===== config.mk =====
export PLATFORM = ihp-sg13g2
export DESIGN_NAME = glitch_filter
export DESIGN_NICKNAME = d
export VERILOG_FILES = /design/src/rtl/glitch_pkg.sv /design/src/rtl/glitch_sync.sv /design/src/rtl/glitch_filter.sv
export SDC_FILE = /design/constraint.sdc
export NUM_CORES = 1
export LEC_CHECK = 0
export BUFFER_PORTS_ARGS = -buffer_cell sg13g2_buf_2
export CAP_MARGIN = 30
export CORE_AREA = 18 18 81 84
export CTS_BUF_LIST = sg13g2_buf_8
export DETAILED_ROUTE_END_ITERATION = 8
export DIE_AREA = 0 0 99 102
export SLEW_MARGIN = 0
export SYNTH_ARGS = -nofsm -noshare
export SYNTH_HDL_FRONTEND = slang
export SYNTH_HIERARCHICAL = 1
export SYNTH_SLANG_ARGS = --single-unit

===== constraint.sdc =====
create_clock -name clk -period 1.2 [get_ports clk]
set_input_delay 0.24 -clock clk [delete_from_list [all_inputs] [get_ports clk]]
set_output_delay 0.24 -clock clk [all_outputs]
set_load 0.02 [all_outputs]

===== src/rtl/glitch_pkg.sv =====
// Shared types and default constants for the glitch filter.
//   state_t            : filter FSM state (STABLE, PENDING)
//   STABLE_CYCLES_DEF  : default number of matching samples needed to accept a level
//   CNT_W_DEF          : default width of the glitch event counter
//   RUN_W              : width of the internal run counter
package glitch_pkg;

    typedef enum logic {
        STABLE  = 1'b0,
        PENDING = 1'b1
    } state_t;

    localparam int STABLE_CYCLES_DEF = 4;
    localparam int CNT_W_DEF         = 8;
    localparam int RUN_W             = 8;

endpackage


===== src/rtl/glitch_sync.sv =====
// Two-flop synchronizer for a single asynchronous level.
//   clk   : sampling clock
//   rst_n : asynchronous active-low reset, both stages reset to 0
//   d     : asynchronous input level
//   q     : synchronized level (second stage)
module glitch_sync (
    input  logic clk,
    input  logic rst_n,
    input  logic d,
    output logic q
);

    logic meta_q;
    logic sync_q;

    always_ff @(posedge clk or negedge rst_n) begin
        if (!rst_n) begin
            meta_q <= 1'b0;
            sync_q <= 1'b0;
        end else begin
            meta_q <= d;
            sync_q <= meta_q;
        end
    end

    assign q = sync_q;

endmodule


===== src/rtl/glitch_filter.sv =====
// Debounce / glitch filter for an asynchronous level.
// A new level is accepted only after STABLE_CYCLES consecutive synchronized
// samples; shorter excursions are reported as glitches and counted.
//
// Ports:
//   clk        : rising-edge clock
//   rst_n      : asynchronous active-low reset
//   a_in       : raw asynchronous input level
//   clr_cnt    : synchronous clear of glitch_cnt (wins over a same-edge glitch)
//   y          : filtered level (registered)
//   rise, fall : one-cycle pulses when y goes 0->1 / 1->0
//   glitch     : one-cycle pulse when a pending transition is aborted
//   glitch_cnt : saturating glitch counter
//
// Build option: define GLITCH_FILTER_CNT_EN to implement glitch_cnt/clr_cnt;
// otherwise glitch_cnt is tied to 0 and clr_cnt is ignored.
module glitch_filter
    import glitch_pkg::*;
#(
    parameter int STABLE_CYCLES = STABLE_CYCLES_DEF,
    parameter int CNT_W         = CNT_W_DEF
) (
    input  logic             clk,
    input  logic             rst_n,
    input  logic             a_in,
    input  logic             clr_cnt,
    output logic             y,
    output logic             rise,
    output logic             fall,
    output logic             glitch,
    output logic [CNT_W-1:0] glitch_cnt
);

    generate
        if (STABLE_CYCLES < 2 || STABLE_CYCLES > 255) begin : g_bad_stable_cycles
            $error("glitch_filter: STABLE_CYCLES must be in 2..255");
        end
    endgenerate

    localparam logic [RUN_W-1:0] RUN_LAST = RUN_W'(STABLE_CYCLES - 1);

    logic             s;
    state_t           state_q;
    logic [RUN_W-1:0] cnt_q;
    logic             y_q;
    logic             rise_q;
    logic             fall_q;
    logic             glitch_q;
    logic             abort;

    glitch_sync u_sync (
        .clk   (clk),
        .rst_n (rst_n),
        .d     (a_in),
        .q     (s)
    );

    // A pending transition is aborted when the sample falls back to the current level.
    assign abort = (state_q == PENDING) && (s == y_q);

    always_ff @(posedge clk or negedge rst_n) begin
        if (!rst_n) begin
            state_q  <= STABLE;
            cnt_q    <= '0;
            y_q      <= 1'b0;
            rise_q   <= 1'b0;
            fall_q   <= 1'b0;
            glitch_q <= 1'b0;
        end else begin
            rise_q   <= 1'b0;
            fall_q   <= 1'b0;
            glitch_q <= 1'b0;
            case (state_q)
                STABLE: begin
                    if (s != y_q) begin
                        state_q <= PENDING;
                        cnt_q   <= RUN_W'(1);
                    end else begin
                        cnt_q   <= '0;
                    end
                end
                PENDING: begin
                    if (abort) begin
                        state_q  <= STABLE;
                        cnt_q    <= '0;
                        glitch_q <= 1'b1;
                    end else if (cnt_q == RUN_LAST) begin
                        // This sample completes the run: accept the new level.
                        y_q     <= s;
                        rise_q  <= s;
                        fall_q  <= ~s;
                        state_q <= STABLE;
                        cnt_q   <= '0;
                    end else begin
                        cnt_q   <= cnt_q + RUN_W'(1);
                    end
                end
                default: begin
                    state_q <= STABLE;
                    cnt_q   <= '0;
                end
            endcase
        end
    end

`ifdef GLITCH_FILTER_CNT_EN
    logic [CNT_W-1:0] glitch_cnt_q;
    logic [CNT_W-1:0] glitch_cnt_d;

    // Counts on the same edge that raises the glitch pulse, so a clear
    // sampled on that edge suppresses the count.
    always_comb begin
        glitch_cnt_d = glitch_cnt_q;
        if (clr_cnt) begin
            glitch_cnt_d = '0;
        end else if (abort && (glitch_cnt_q != {CNT_W{1'b1}})) begin
            glitch_cnt_d = glitch_cnt_q + CNT_W'(1);
        end
    end

    always_ff @(posedge clk or negedge rst_n) begin
        if (!rst_n) begin
            glitch_cnt_q <= '0;
        end else begin
            glitch_cnt_q <= glitch_cnt_d;
        end
    end

    assign glitch_cnt = glitch_cnt_q;
`else
    logic unused_clr_cnt;
    assign unused_clr_cnt = clr_cnt;
    assign glitch_cnt     = '0;
`endif

    assign y      = y_q;
    assign rise   = rise_q;
    assign fall   = fall_q;
    assign glitch = glitch_q;

endmodule


* Word-level counts from Yosys, hierarchy flattened
Index checks and enable logic that the tools add are counted.
** Operators by class
- Muxes and demuxes :: 16
- Shifts and indexed selects :: 0
- Reduce and logical (&&, ||, !) cells :: 2
- Bitwise operators :: 3
- $lt $le $gt $ge :: 0
- $add $sub $neg :: 1
- Equality and inequality tests :: 3
- Divide/modulo/power cells :: 0
- $mul :: 0
** Operators by type and width (number)
- 8-bit two-way mux :: 2
- 8-bit case mux with 2 select lines :: 1
- 1-bit two-way mux :: 12
- 8-bit by 1-bit adder with 8-bit output (second input constant) :: 1
- 8-bit by 2-bit equality test with 1-bit output (second input constant) :: 1
- 1-bit NOT :: 3
- 3-bit AND reduction :: 1
- 1-bit case mux with 2 select lines :: 1
- 1-bit equality test :: 1
- 1-bit logical AND :: 1
- 1-bit inequality test :: 1
** Storage, ports and cells
- Logic and storage cells :: 33
- Memories :: 0
- Bits in registers :: 15
- Memory bits (writable) :: 0
- Output and inout bits :: 12
- Memory bits (read-only) :: 0
- Latch bits :: 0

* Longest topological paths before layout
Gate-level depths: netlist of the first run.
- Depth after elaboration :: 4
- Depth in mapped cells :: 3
- Depth with buffers taken out :: 3

* By module
The synthesis of the first run kept the hierarchy.
** Modules (own cells, without submodules)
- glitch_filter :: area each 1112.2 um^2, times used 1, cells each 63
- glitch_sync :: area each 98.0 um^2, times used 1, cells each 2

* Worst setup path before layout of the first run
No wires, ideal clock.
- Path kind :: flip-flop to flip-flop
- From :: register cnt_q[4]
- To :: register y_q (netlist: y)
- Slack :: 0.307 ns
- Setup time :: 0.120 ns
- Cell stages (with the launch flop) :: 4
- Path buffers :: 0
- Data required time :: 1.080 ns
- Period minus slack after synthesis :: 0.893 ns
- Arrival time :: 0.773 ns
- Path through :: dfrbpq_1 > or4_1 > or4_1 > mux2_1
** Between the ends
- Cells in the longest elaborated chain, start to end :: 2
** RTL lines
- start, declared :: RTL line glitch_filter.sv:44 : logic [RUN_W-1:0] cnt_q;
- start signal, assigned :: RTL line glitch_filter.sv:95 : cnt_q <= cnt_q + RUN_W'(1);
- 8-bit by 2-bit equality test with 1-bit output :: RTL line glitch_filter.sv:87 : end else if (cnt_q == RUN_LAST) begin
- 3-bit AND reduction (no source line)
- end signal, assigned :: RTL line glitch_filter.sv:89 : y_q <= s;
- end, declared :: RTL line glitch_filter.sv:45 : logic y_q;
Every way passes these cells.
A chain may end at the register's enable or synchronous reset.

* Worst setup path in the final report of the first run
Same ends and word-level chain as after synthesis.

==> results of run 1 <==
-- routing by layer --
layer	GRT usage [%]	vias up
Metal1	-	239
Metal2	8.04	200
Metal3	4.16	10
Metal4	0	0
Metal5	0	-
-- flip-flops by register name (all words and copies together) (netlist names) --
signal and count:
y 1, state_q 1, rise 1, glitch 1, fall 1, cnt_q 8, u_sync/meta_q 1, u_sync/q 1
-- final cells by class --
cell class	instances	area, um^2
clock buffer	5	118
clock inverter	1	5.44
fill	251	2620
inverter	6	32.7
multi-input combinational	35	377
sequential	15	735
tie	8	58.1
timing repair buffer	7	63.5
-- kinds of logic (layout without fill, tap and decap cells) --
family / Yosys count / count (layout)
AND/OR/NAND/NOR: 23 / 23
flip-flops: 15 / 15
buffers and inverters: 14 / 19
AO/OA/AOI/OAI: 5 / 5
XOR/XNOR: 5 / 5
multiplexers: 2 / 2
other: 1 / 8
-- path summary, 6_finish.rpt --
check | from | to | slack, ns | cells past startpoint
hold reg to reg | u_sync/meta_q$_DFF_PN0_ | u_sync/q$_DFF_PN0_ | 0.19 | 0
setup reg to reg | cnt_q[4]$_DFF_PN0_ | y$_DFFE_PN0P_ | 0.21 | 3
setup / recovery | cnt_q[4]$_DFF_PN0_ | y$_DFFE_PN0P_ | 0.21 | 3
min in group asynchronous | rst_n | cnt_q[1]$_DFF_PN0_ | 0.36 | 1
hold / removal | a_in | u_sync/meta_q$_DFF_PN0_ | 0.19 | 1
max in group asynchronous | rst_n | rise$_DFF_PN0_ | 0.64 | 2
-- through the flow --
step	instance area, um^2	setup WS, ns
2_1_floorplan	1260	0.307
3_3_place_gp	1270	0.250
3_5_place_dp	1270	0.238
4_1_cts	1390	0.217
5_1_grt	1390	0.160
6_report	1390	0.214
-- worst max-delay path, delay by kind of cell (launching register included) --
kind / cells / cell delay, ns
AND/OR/NAND/NOR: 2 / 0.50
multiplexers: 1 / 0.15
flip-flops: 1 / 0.22
-- cells in the mapped netlist (2+ instances only) --
cell type	number
dfrbpq_1	15
buf_1	8
nor3_1	7
inv_1	6
a21oi_1	3
nor2_1	3
xnor2_1	3
mux2_1	2
nand2_1	2
nand3_1	2
nand4_1	2
or4_1	2
xor2_1	2
-- power groups by stage --
stage / clock [W] / combinational, W / sequential [W]
2_1_floorplan: 0 / 0.000116 / 0.000857
3_3_place_gp: 0 / 0.000177 / 0.000849
3_5_place_dp: 0 / 0.000179 / 0.000852
4_1_cts: 0.000450 / 0.000183 / 0.000846
5_1_grt: 0.000472 / 0.000203 / 0.000858
6_report: 0.000443 / 0.000181 / 0.000846
==> results.cfg, run 1 <==
[final_layout]
final_util_pct = 34.7
nNetsFinal = 82
final_common_cell = dfrbpq_1
stdcell_count = 77
drive_above_1_share_pct = 15.6
num_antenna_cells = 0
final_cell_mix = 15 x dfrbpq_1, 8 x tielo, 7 x inv_1, 7 x nor3_1, 7 x buf_2
area_delta_synth_final_pct = 14.8

[worst_setup_path]
critPathCaptureType = flop
cpPeakStageDelay_ns = 0.25
path_class = flop to flop
critPathSlowestCell = or4_1
crit_fanout = 6
worstSetupStartpointType = flop
critical_path_required_ns = 1.22
worstPathArrival_ns = 1.00
crit_chain = or4_1, or4_1, mux2_1
crit_top_cell = or4_1

[synth]
synthDistinctLibCells = 21
synthSimpleGateAreaFrac_pct = 18.1
ys.flop_type = dfrbpq_1
netlist_area_um2 = 1210
synthCells = 65
synth.area.top_cells = dfrbpq_1 61%, nor3_1 5.2%, buf_1 4.8%
yosys_warnings = 4
avgSynthCellArea_um2 = 18.6
yosysTopAreaCell = dfrbpq_1
synth-seq-cells = 15
synth_compound_area_share_pct = 4.05
synth_comb_area_leader = simple AND/OR/NAND/NOR gates
synth_top_area_share_pct = 60.7
yosysSeqAreaShare_pct = 60.7
synth_xor_area_share_pct = 6.00
synthMuxAreaShare_pct = 3.00

[route]
metal2Wirelength_mm = 1.00
vias = 449
drtIter0Drc = 12
post_drt_wl_per_cell_um = 23.6
metal3WireLength_um = 768
wl_metal4_um = 46
vias_per_cell = 5.83
routed.top_layer = Metal4
ant_nets = 0
drt_pass1_iterations = 4
drc = 0
finalWirelength_mm = 1.82

[cts]
clk_latency_ns = 0.14
clock_tree.root_cell = buf_8
cts.reportedPaths.clkPinSlew_ns = 0.02
htree_levels = 2
cts_setup_buffers = 0
hold_buffers = 0
numCtsBuffers = 5
cts.path.max_buffers = 2
cts_sinks = 15
cts_resized = 0
cts_tree = done

[sta]
finalClockSkew_ns = 0.00208
slew_violations = 0
hold_violations = 0
tightest_slew_ns = 0.202
max_slew_margin_pct = 92.0
setup_viol = 0
grt_setup_unrepaired = no
drv_fanout = 0
period_minus_slack_ns = 0.986
fin_tns_setup_ns = 0
fin_crit_sh_pct = 82.2
hold_ws_ns = 0.192
clock.fmax_mhz = 1010

[power]
leakage_nw = 172
pwr_density_cell_nw_per_um2 = 1060
p_clk_share_pct = 30.2
p_sw_share_pct = 20.0
total_power_w = 0.00147
p_int_w = 0.00117
ir_worst_vdd_v = 0.00530
pwr-share-comb_pct = 12.3
pwr-share-seq_pct = 57.6
switching_power_w = 0.000295

[global_routing]
antenna_found_initial = 0
gr-total-overflow = 0
track_usage_pct = 2.95
grt_pass1_vias = 465
grt_max_degree = 9
grt_pass1_wl_mm = 2.96

[floorplanning]
rows = 17
fp.coreArea_um2 = 4010
fp.dieH_um = 102
start_util_pct = 30.2
taps = 0
fp.dieW_um = 99
ioPinCount = 16
dieArea_um2 = 10100

[placed_design]
numPortBuffers = 6
dp_hpwl_mm = 1.33
dpl.cell_count = 71
gp_congestion = 0.489

[status]
outcome = completed

[job]
drv_cap = 0

[hold_path]
hp-class = input port to flop
Note: power is estimated with default switching activity, not from simulation.
==> run 2: changes to the inputs <==
- ABC_AREA: not set -> 1
- clock period: 1.2 -> 1 ns (I/O delays scaled with it)
==> results.cfg, run 2 <==
[worst_setup_path]
worstPathArrival_ns = 0.96
critical_path_required_ns = 1.02
critPathCaptureType = flop
path_class = flop to flop
worstSetupStartpointType = flop
crit_fanout = 4

[synth]
yosysSeqAreaShare_pct = 62.0
synth_top_area_share_pct = 62.0
synth.area.top_cells = dfrbpq_1 62%, buf_1 4.9%, nor2_1 4.9%
yosys_warnings = 4
netlist_area_um2 = 1180
synth_most_common_cell = dfrbpq_1
avgSynthCellArea_um2 = 16.7
yosysTopAreaCell = dfrbpq_1
synthCells = 71
ys_top_cells_by_count = 15 x dfrbpq_1, 10 x inv_1, 8 x buf_1, 8 x nor2_1
synth-seq-cells = 15
synthDistinctLibCells = 17
ys.flop_type = dfrbpq_1

[floorplanning]
ioPinCount = 16
fp.dieH_um = 102
fp.dieW_um = 99
taps = 0
rows = 17
fp.coreArea_um2 = 4010
start_util_pct = 29.5
dieArea_um2 = 10100

[hold_path]
hp-class = input port to flop

[cts]
htree_levels = 2
cts.path.max_buffers = 2
cts.reportedPaths.clkPinSlew_ns = 0.02
hold_buffers = 0
numCtsBuffers = 5
clock_tree.root_cell = buf_8
cts_sinks = 15
cts_tree = done
clk_latency_ns = 0.14

[sta]
clock.fmax_mhz = 1060
max_slew_margin_pct = 92.2
fin_crit_sh_pct = 94.0
hold_violations = 0
period_minus_slack_ns = 0.940
drv_fanout = 0
finalClockSkew_ns = 0.00223
slew_violations = 0
tightest_slew_ns = 0.195
fin_tns_setup_ns = 0
hold_ws_ns = 0.151
setup_viol = 0

[power]
p_sw_share_pct = 20.1
pwr_density_cell_nw_per_um2 = 1250
p_clk_share_pct = 30.5
pwr-share-comb_pct = 12.1
p_int_w = 0.00141
total_power_w = 0.00176
pwr-share-seq_pct = 57.4
ir_worst_vdd_v = 0.00233
switching_power_w = 0.000352
leakage_nw = 170

[final_layout]
top_register = cnt_q
stdcell_count = 88
drive_above_1_share_pct = 18.2
fill_cells = 258
final_common_cell = dfrbpq_1
nNetsFinal = 93
final_util_pct = 35.0
area_delta_synth_final_pct = 18.5
final_cell_mix = 13 x dfrbpq_1, 11 x inv_1, 8 x nor2_1, 8 x tielo, 7 x buf_2
num_antenna_cells = 0
largest_register_ffs = 8

[placed_design]
gp_congestion = 0.489
dpl.cell_count = 79
numPortBuffers = 6
dp_hpwl_mm = 1.22

[global_routing]
track_usage_pct = 2.51
gr-total-overflow = 0
antenna_found_initial = 0
grt_pass1_vias = 448
grt_max_degree = 9
grt_pass1_wl_mm = 2.62

[status]
outcome = completed

[route]
vias_per_cell = 5.06
vias = 445
drt_pass1_iterations = 4
drc = 0
finalWirelength_mm = 1.62
ant_nets = 0
post_drt_wl_per_cell_um = 18.4
drtIter0Drc = 31

[job]
drv_cap = 0
run 2: cell count changes in the layout (fill, tap and decap cells not counted), moves of 2 or more:
| cell | delta |
|---|---|
| buf_1 | +5 |
| nor2_1 | +5 |
| inv_1 | +4 |
| nand2_1 | +4 |
| nand3_1 | +3 |
| dfrbpq_1 | -2 |
| dfrbpq_2 | +2 |
| mux2_1 | -2 |
| or4_1 | -2 |
| xnor2_1 | -2 |
| xor2_1 | -2 |
run 2: logic make-up (layout without fill, tap and decap cells):
kind of cell / Yosys count / after routing / share of synthesized area [%]
buffers and inverters: 18 / 28 / 9.49
and+or+nand+nor: 31 / 31 / 22.8
xor gates and xnor gates: 1 / 1 / 1.23
AOI/OAI and AO/OA: 5 / 5 / 3.83
other: 1 / 8 / 0.613
DFF: 15 / 15 / 62.0
run 2: critical path: stages, from the launching register on:
cell and delay [ns]:
dfrbpq_1 0.19, nand3_1 0.17, nor3_2 0.18, nand3_1 0.13, nand2_1 0.05, nor2b_2 0.10
run 2: path summary, 6_finish.rpt:
kind,slack (ns),cells past startpoint,start,end
setup / recovery,0.06,5,cnt_q[1]$_DFF_PN0_,cnt_q[7]$_DFF_PN0_
hold / removal,0.15,1,a_in,u_sync/meta_q$_DFF_PN0_
setup reg to reg,0.06,5,cnt_q[1]$_DFF_PN0_,cnt_q[7]$_DFF_PN0_
hold reg to reg,0.19,0,u_sync/meta_q$_DFF_PN0_,u_sync/q$_DFF_PN0_
max in group asynchronous,0.49,2,rst_n,rise$_DFF_PN0_
min in group asynchronous,0.31,1,rst_n,cnt_q[6]$_DFF_PN0_
run 2: layout make-up:
class                           count  area (um^2)  share of cell area, %
Timing Repair Buffer               12         99.8                   7.11
Sequential cell                    15          738                   52.6
Tie cell                            8         58.1                   4.13
Inverter                           10         54.4                   3.88
Multi-Input combinational cell     37          330                   23.5
Clock inverter                      1         5.44                  0.388
Clock buffer                        5          118                   8.40
run 2: stage by stage:
| stage | worst slack [ns] | cell area, um^2 |
|---|---|---|
| after floorplan | 0.177 | 1240 |
| after global placement | 0.0914 | 1260 |
| after detailed placement | 0.0757 | 1260 |
| after CTS | 0.0600 | 1380 |
| after global routing | -0.0318 | 1400 |
| final | 0.0603 | 1400 |
run 2: routing by layer:
metal / GRT usage [%] / up-vias / routed length, um
Metal5: 0 / - / 0
Metal4: 0 / 0 / 0
Metal3: 3.79 / 0 / 725
Metal2: 6.54 / 185 / 890
Metal1: - / 260 / -
run 2: what timing repair did:
| item | 4_1_cts | 5_1_grt |
|---|---|---|
| resized for setup | 0 | 2 |
| setup buffers | 0 | 3 |
| setup endpoints to repair | 0 | 1 |
run 2: power by group through the flow:
stage | Combinational [W] | Clock (W) | Sequential, W
global route | 0.000239 | 0.000580 | 0.00102
detailed placement | 0.000215 | 0 | 0.00101
finish | 0.000213 | 0.000535 | 0.00101
global placement | 0.000210 | 0 | 0.00101
CTS | 0.000216 | 0.000548 | 0.00101
floorplan | 0.000123 | 0 | 0.00102
==> run 3: changes to the inputs <==
- ABC_AREA: 1 -> not set
==> results.cfg, run 3 (synthesis gave the netlist of run 1 again) <==
[status]
outcome = completed

[final_layout]
final_area_um2 = 1400
largest_register_ffs = 8
fill_cells = 261
multi_input_area_um2 = 377
final_cell_mix = 15 x dfrbpq_1, 8 x tielo, 7 x inv_1, 7 x nor3_1, 7 x buf_2
stdcell_count = 79
drive_above_1_share_pct = 15.2
num_antenna_cells = 0
final_util_pct = 35.0
final_common_cell = dfrbpq_1
area_delta_synth_final_pct = 16.0
regArea_um2 = 735
top_register = cnt_q
nNetsFinal = 84

[global_routing]
grt_pass1_wl_mm = 2.74
antenna_found_initial = 0
grt_max_degree = 9
track_usage_pct = 2.68
grt_pass1_vias = 463
gr-total-overflow = 0

[worst_setup_path]
crit_family = simple AND/OR/NAND/NOR gates
crit_fanout = 4
crit_start = cnt_q[5]$_DFF_PN0_
path_class = flop to flop
crit_top_cell = or4_1
critPathSlowestCell = or4_1
crit_chain = or4_1, or4_1, mux2_1
critical_path_required_ns = 1.02
rrSetupSlack_ns = 0.08
cp.buffers_inverters = 0
worstSetupStartpointType = flop
reg2reg_from = cnt_q[5]$_DFF_PN0_
critPathCaptureType = flop
cpPeakStageDelay_ns = 0.24
worstPathArrival_ns = 0.94

[cts]
clock_tree.root_cell = buf_8
cts_resized = 0
hold_buffers = 0
cts.path.max_buffers = 2
numCtsBuffers = 5
clk_latency_ns = 0.14
cts_setup_buffers = 0
cts_tree = done
htree_levels = 2
cts.reportedPaths.clkPinSlew_ns = 0.02
cts_sinks = 15

[route]
vias_per_cell = 5.35
post_drt_wl_per_cell_um = 20.2
drt_pass1_iterations = 2
finalWirelength_mm = 1.59
vias = 423
drc = 0
drtIter0Drc = 23
ant_nets = 0

[placed_design]
gp_congestion = 0.489
numPortBuffers = 6
dpl_cell_area_um2 = 1280
dpl.cell_count = 73
dp_hpwl_mm = 1.22
post-place-ws_ns = 0.0926

[floorplanning]
start_util_pct = 30.2
fp.dieH_um = 102
dieArea_um2 = 10100
ioPinCount = 16
taps = 0
fp.coreArea_um2 = 4010
fp.dieW_um = 99
rows = 17

[power]
leakage_nw = 168
pwr_density_cell_nw_per_um2 = 1260
ir_worst_vdd_v = 0.00410

[sta]
tightest_slew_ns = 0.155
setup_viol = 0
drv_fanout = 0
slew_violations = 0
hold_violations = 0
fin_tns_setup_ns = 0
grt_setup_unrepaired = no
period_minus_slack_ns = 0.918
max_slew_margin_pct = 93.8
clock.fmax_mhz = 1090
fin_crit_sh_pct = 91.8
finalClockSkew_ns = 0.00151
layout_setup_ws_ns = 0.0815

[hold_path]
hp-start = a_in
hp-class = input port to flop

[job]
drv_cap = 0
==> run 3: cell count changes in the layout (fill, tap and decap cells not counted), sizes merged, moves of 2 or more <==
cell	change
buf	-3
xnor2	+2
xor2	+2
or4	+2
mux2	+2
nand3	-3
inv	-4
nand2	-4
nor2	-5
==> run 3: final timing paths <==
path,cells after the start,endpoint
max,3,y$_DFFE_PN0P_
min,1,u_sync/meta_q$_DFF_PN0_
max reg2reg,3,y$_DFFE_PN0P_
min reg2reg,0,u_sync/q$_DFF_PN0_
max in group asynchronous,2,rise$_DFF_PN0_
min in group asynchronous,1,cnt_q[3]$_DFF_PN0_
==> run 3: final cells by class <==
class / instances / share of cell area [%]
timing repair buffer: 9 / 5.56
clock buffer: 5 / 8.40
sequential: 15 / 52.3
tie: 8 / 4.13
clock inverter: 1 / 0.388
inverter: 6 / 2.33
multi-input combinational: 35 / 26.9
==> run 3: report_power, final <==
| part | switching, W | internal [W] |
|---|---|---|
| Combinational | 0.000126 | 0.0000943 |
| Clock | 0.000162 | 0.000370 |
| Sequential | 0.0000633 | 0.000951 |
==> run 3: metrics by stage <==
step	hold WS, ns	power [W]
after detailed placement	0.189	0.00124
after CTS	0.148	0.00178
final	0.151	0.00177
after global placement	0.185	0.00124
after floorplan	0.184	0.00117
after global routing	0.148	0.00185
==> run 3: metal layers <==
layer	GRT usage, %	wire, um	vias to the layer above
Metal3	4.27	777	2
Metal1	-	-	242
Metal2	6.68	801	179
Metal5	0	0	-
Metal4	0	16	0
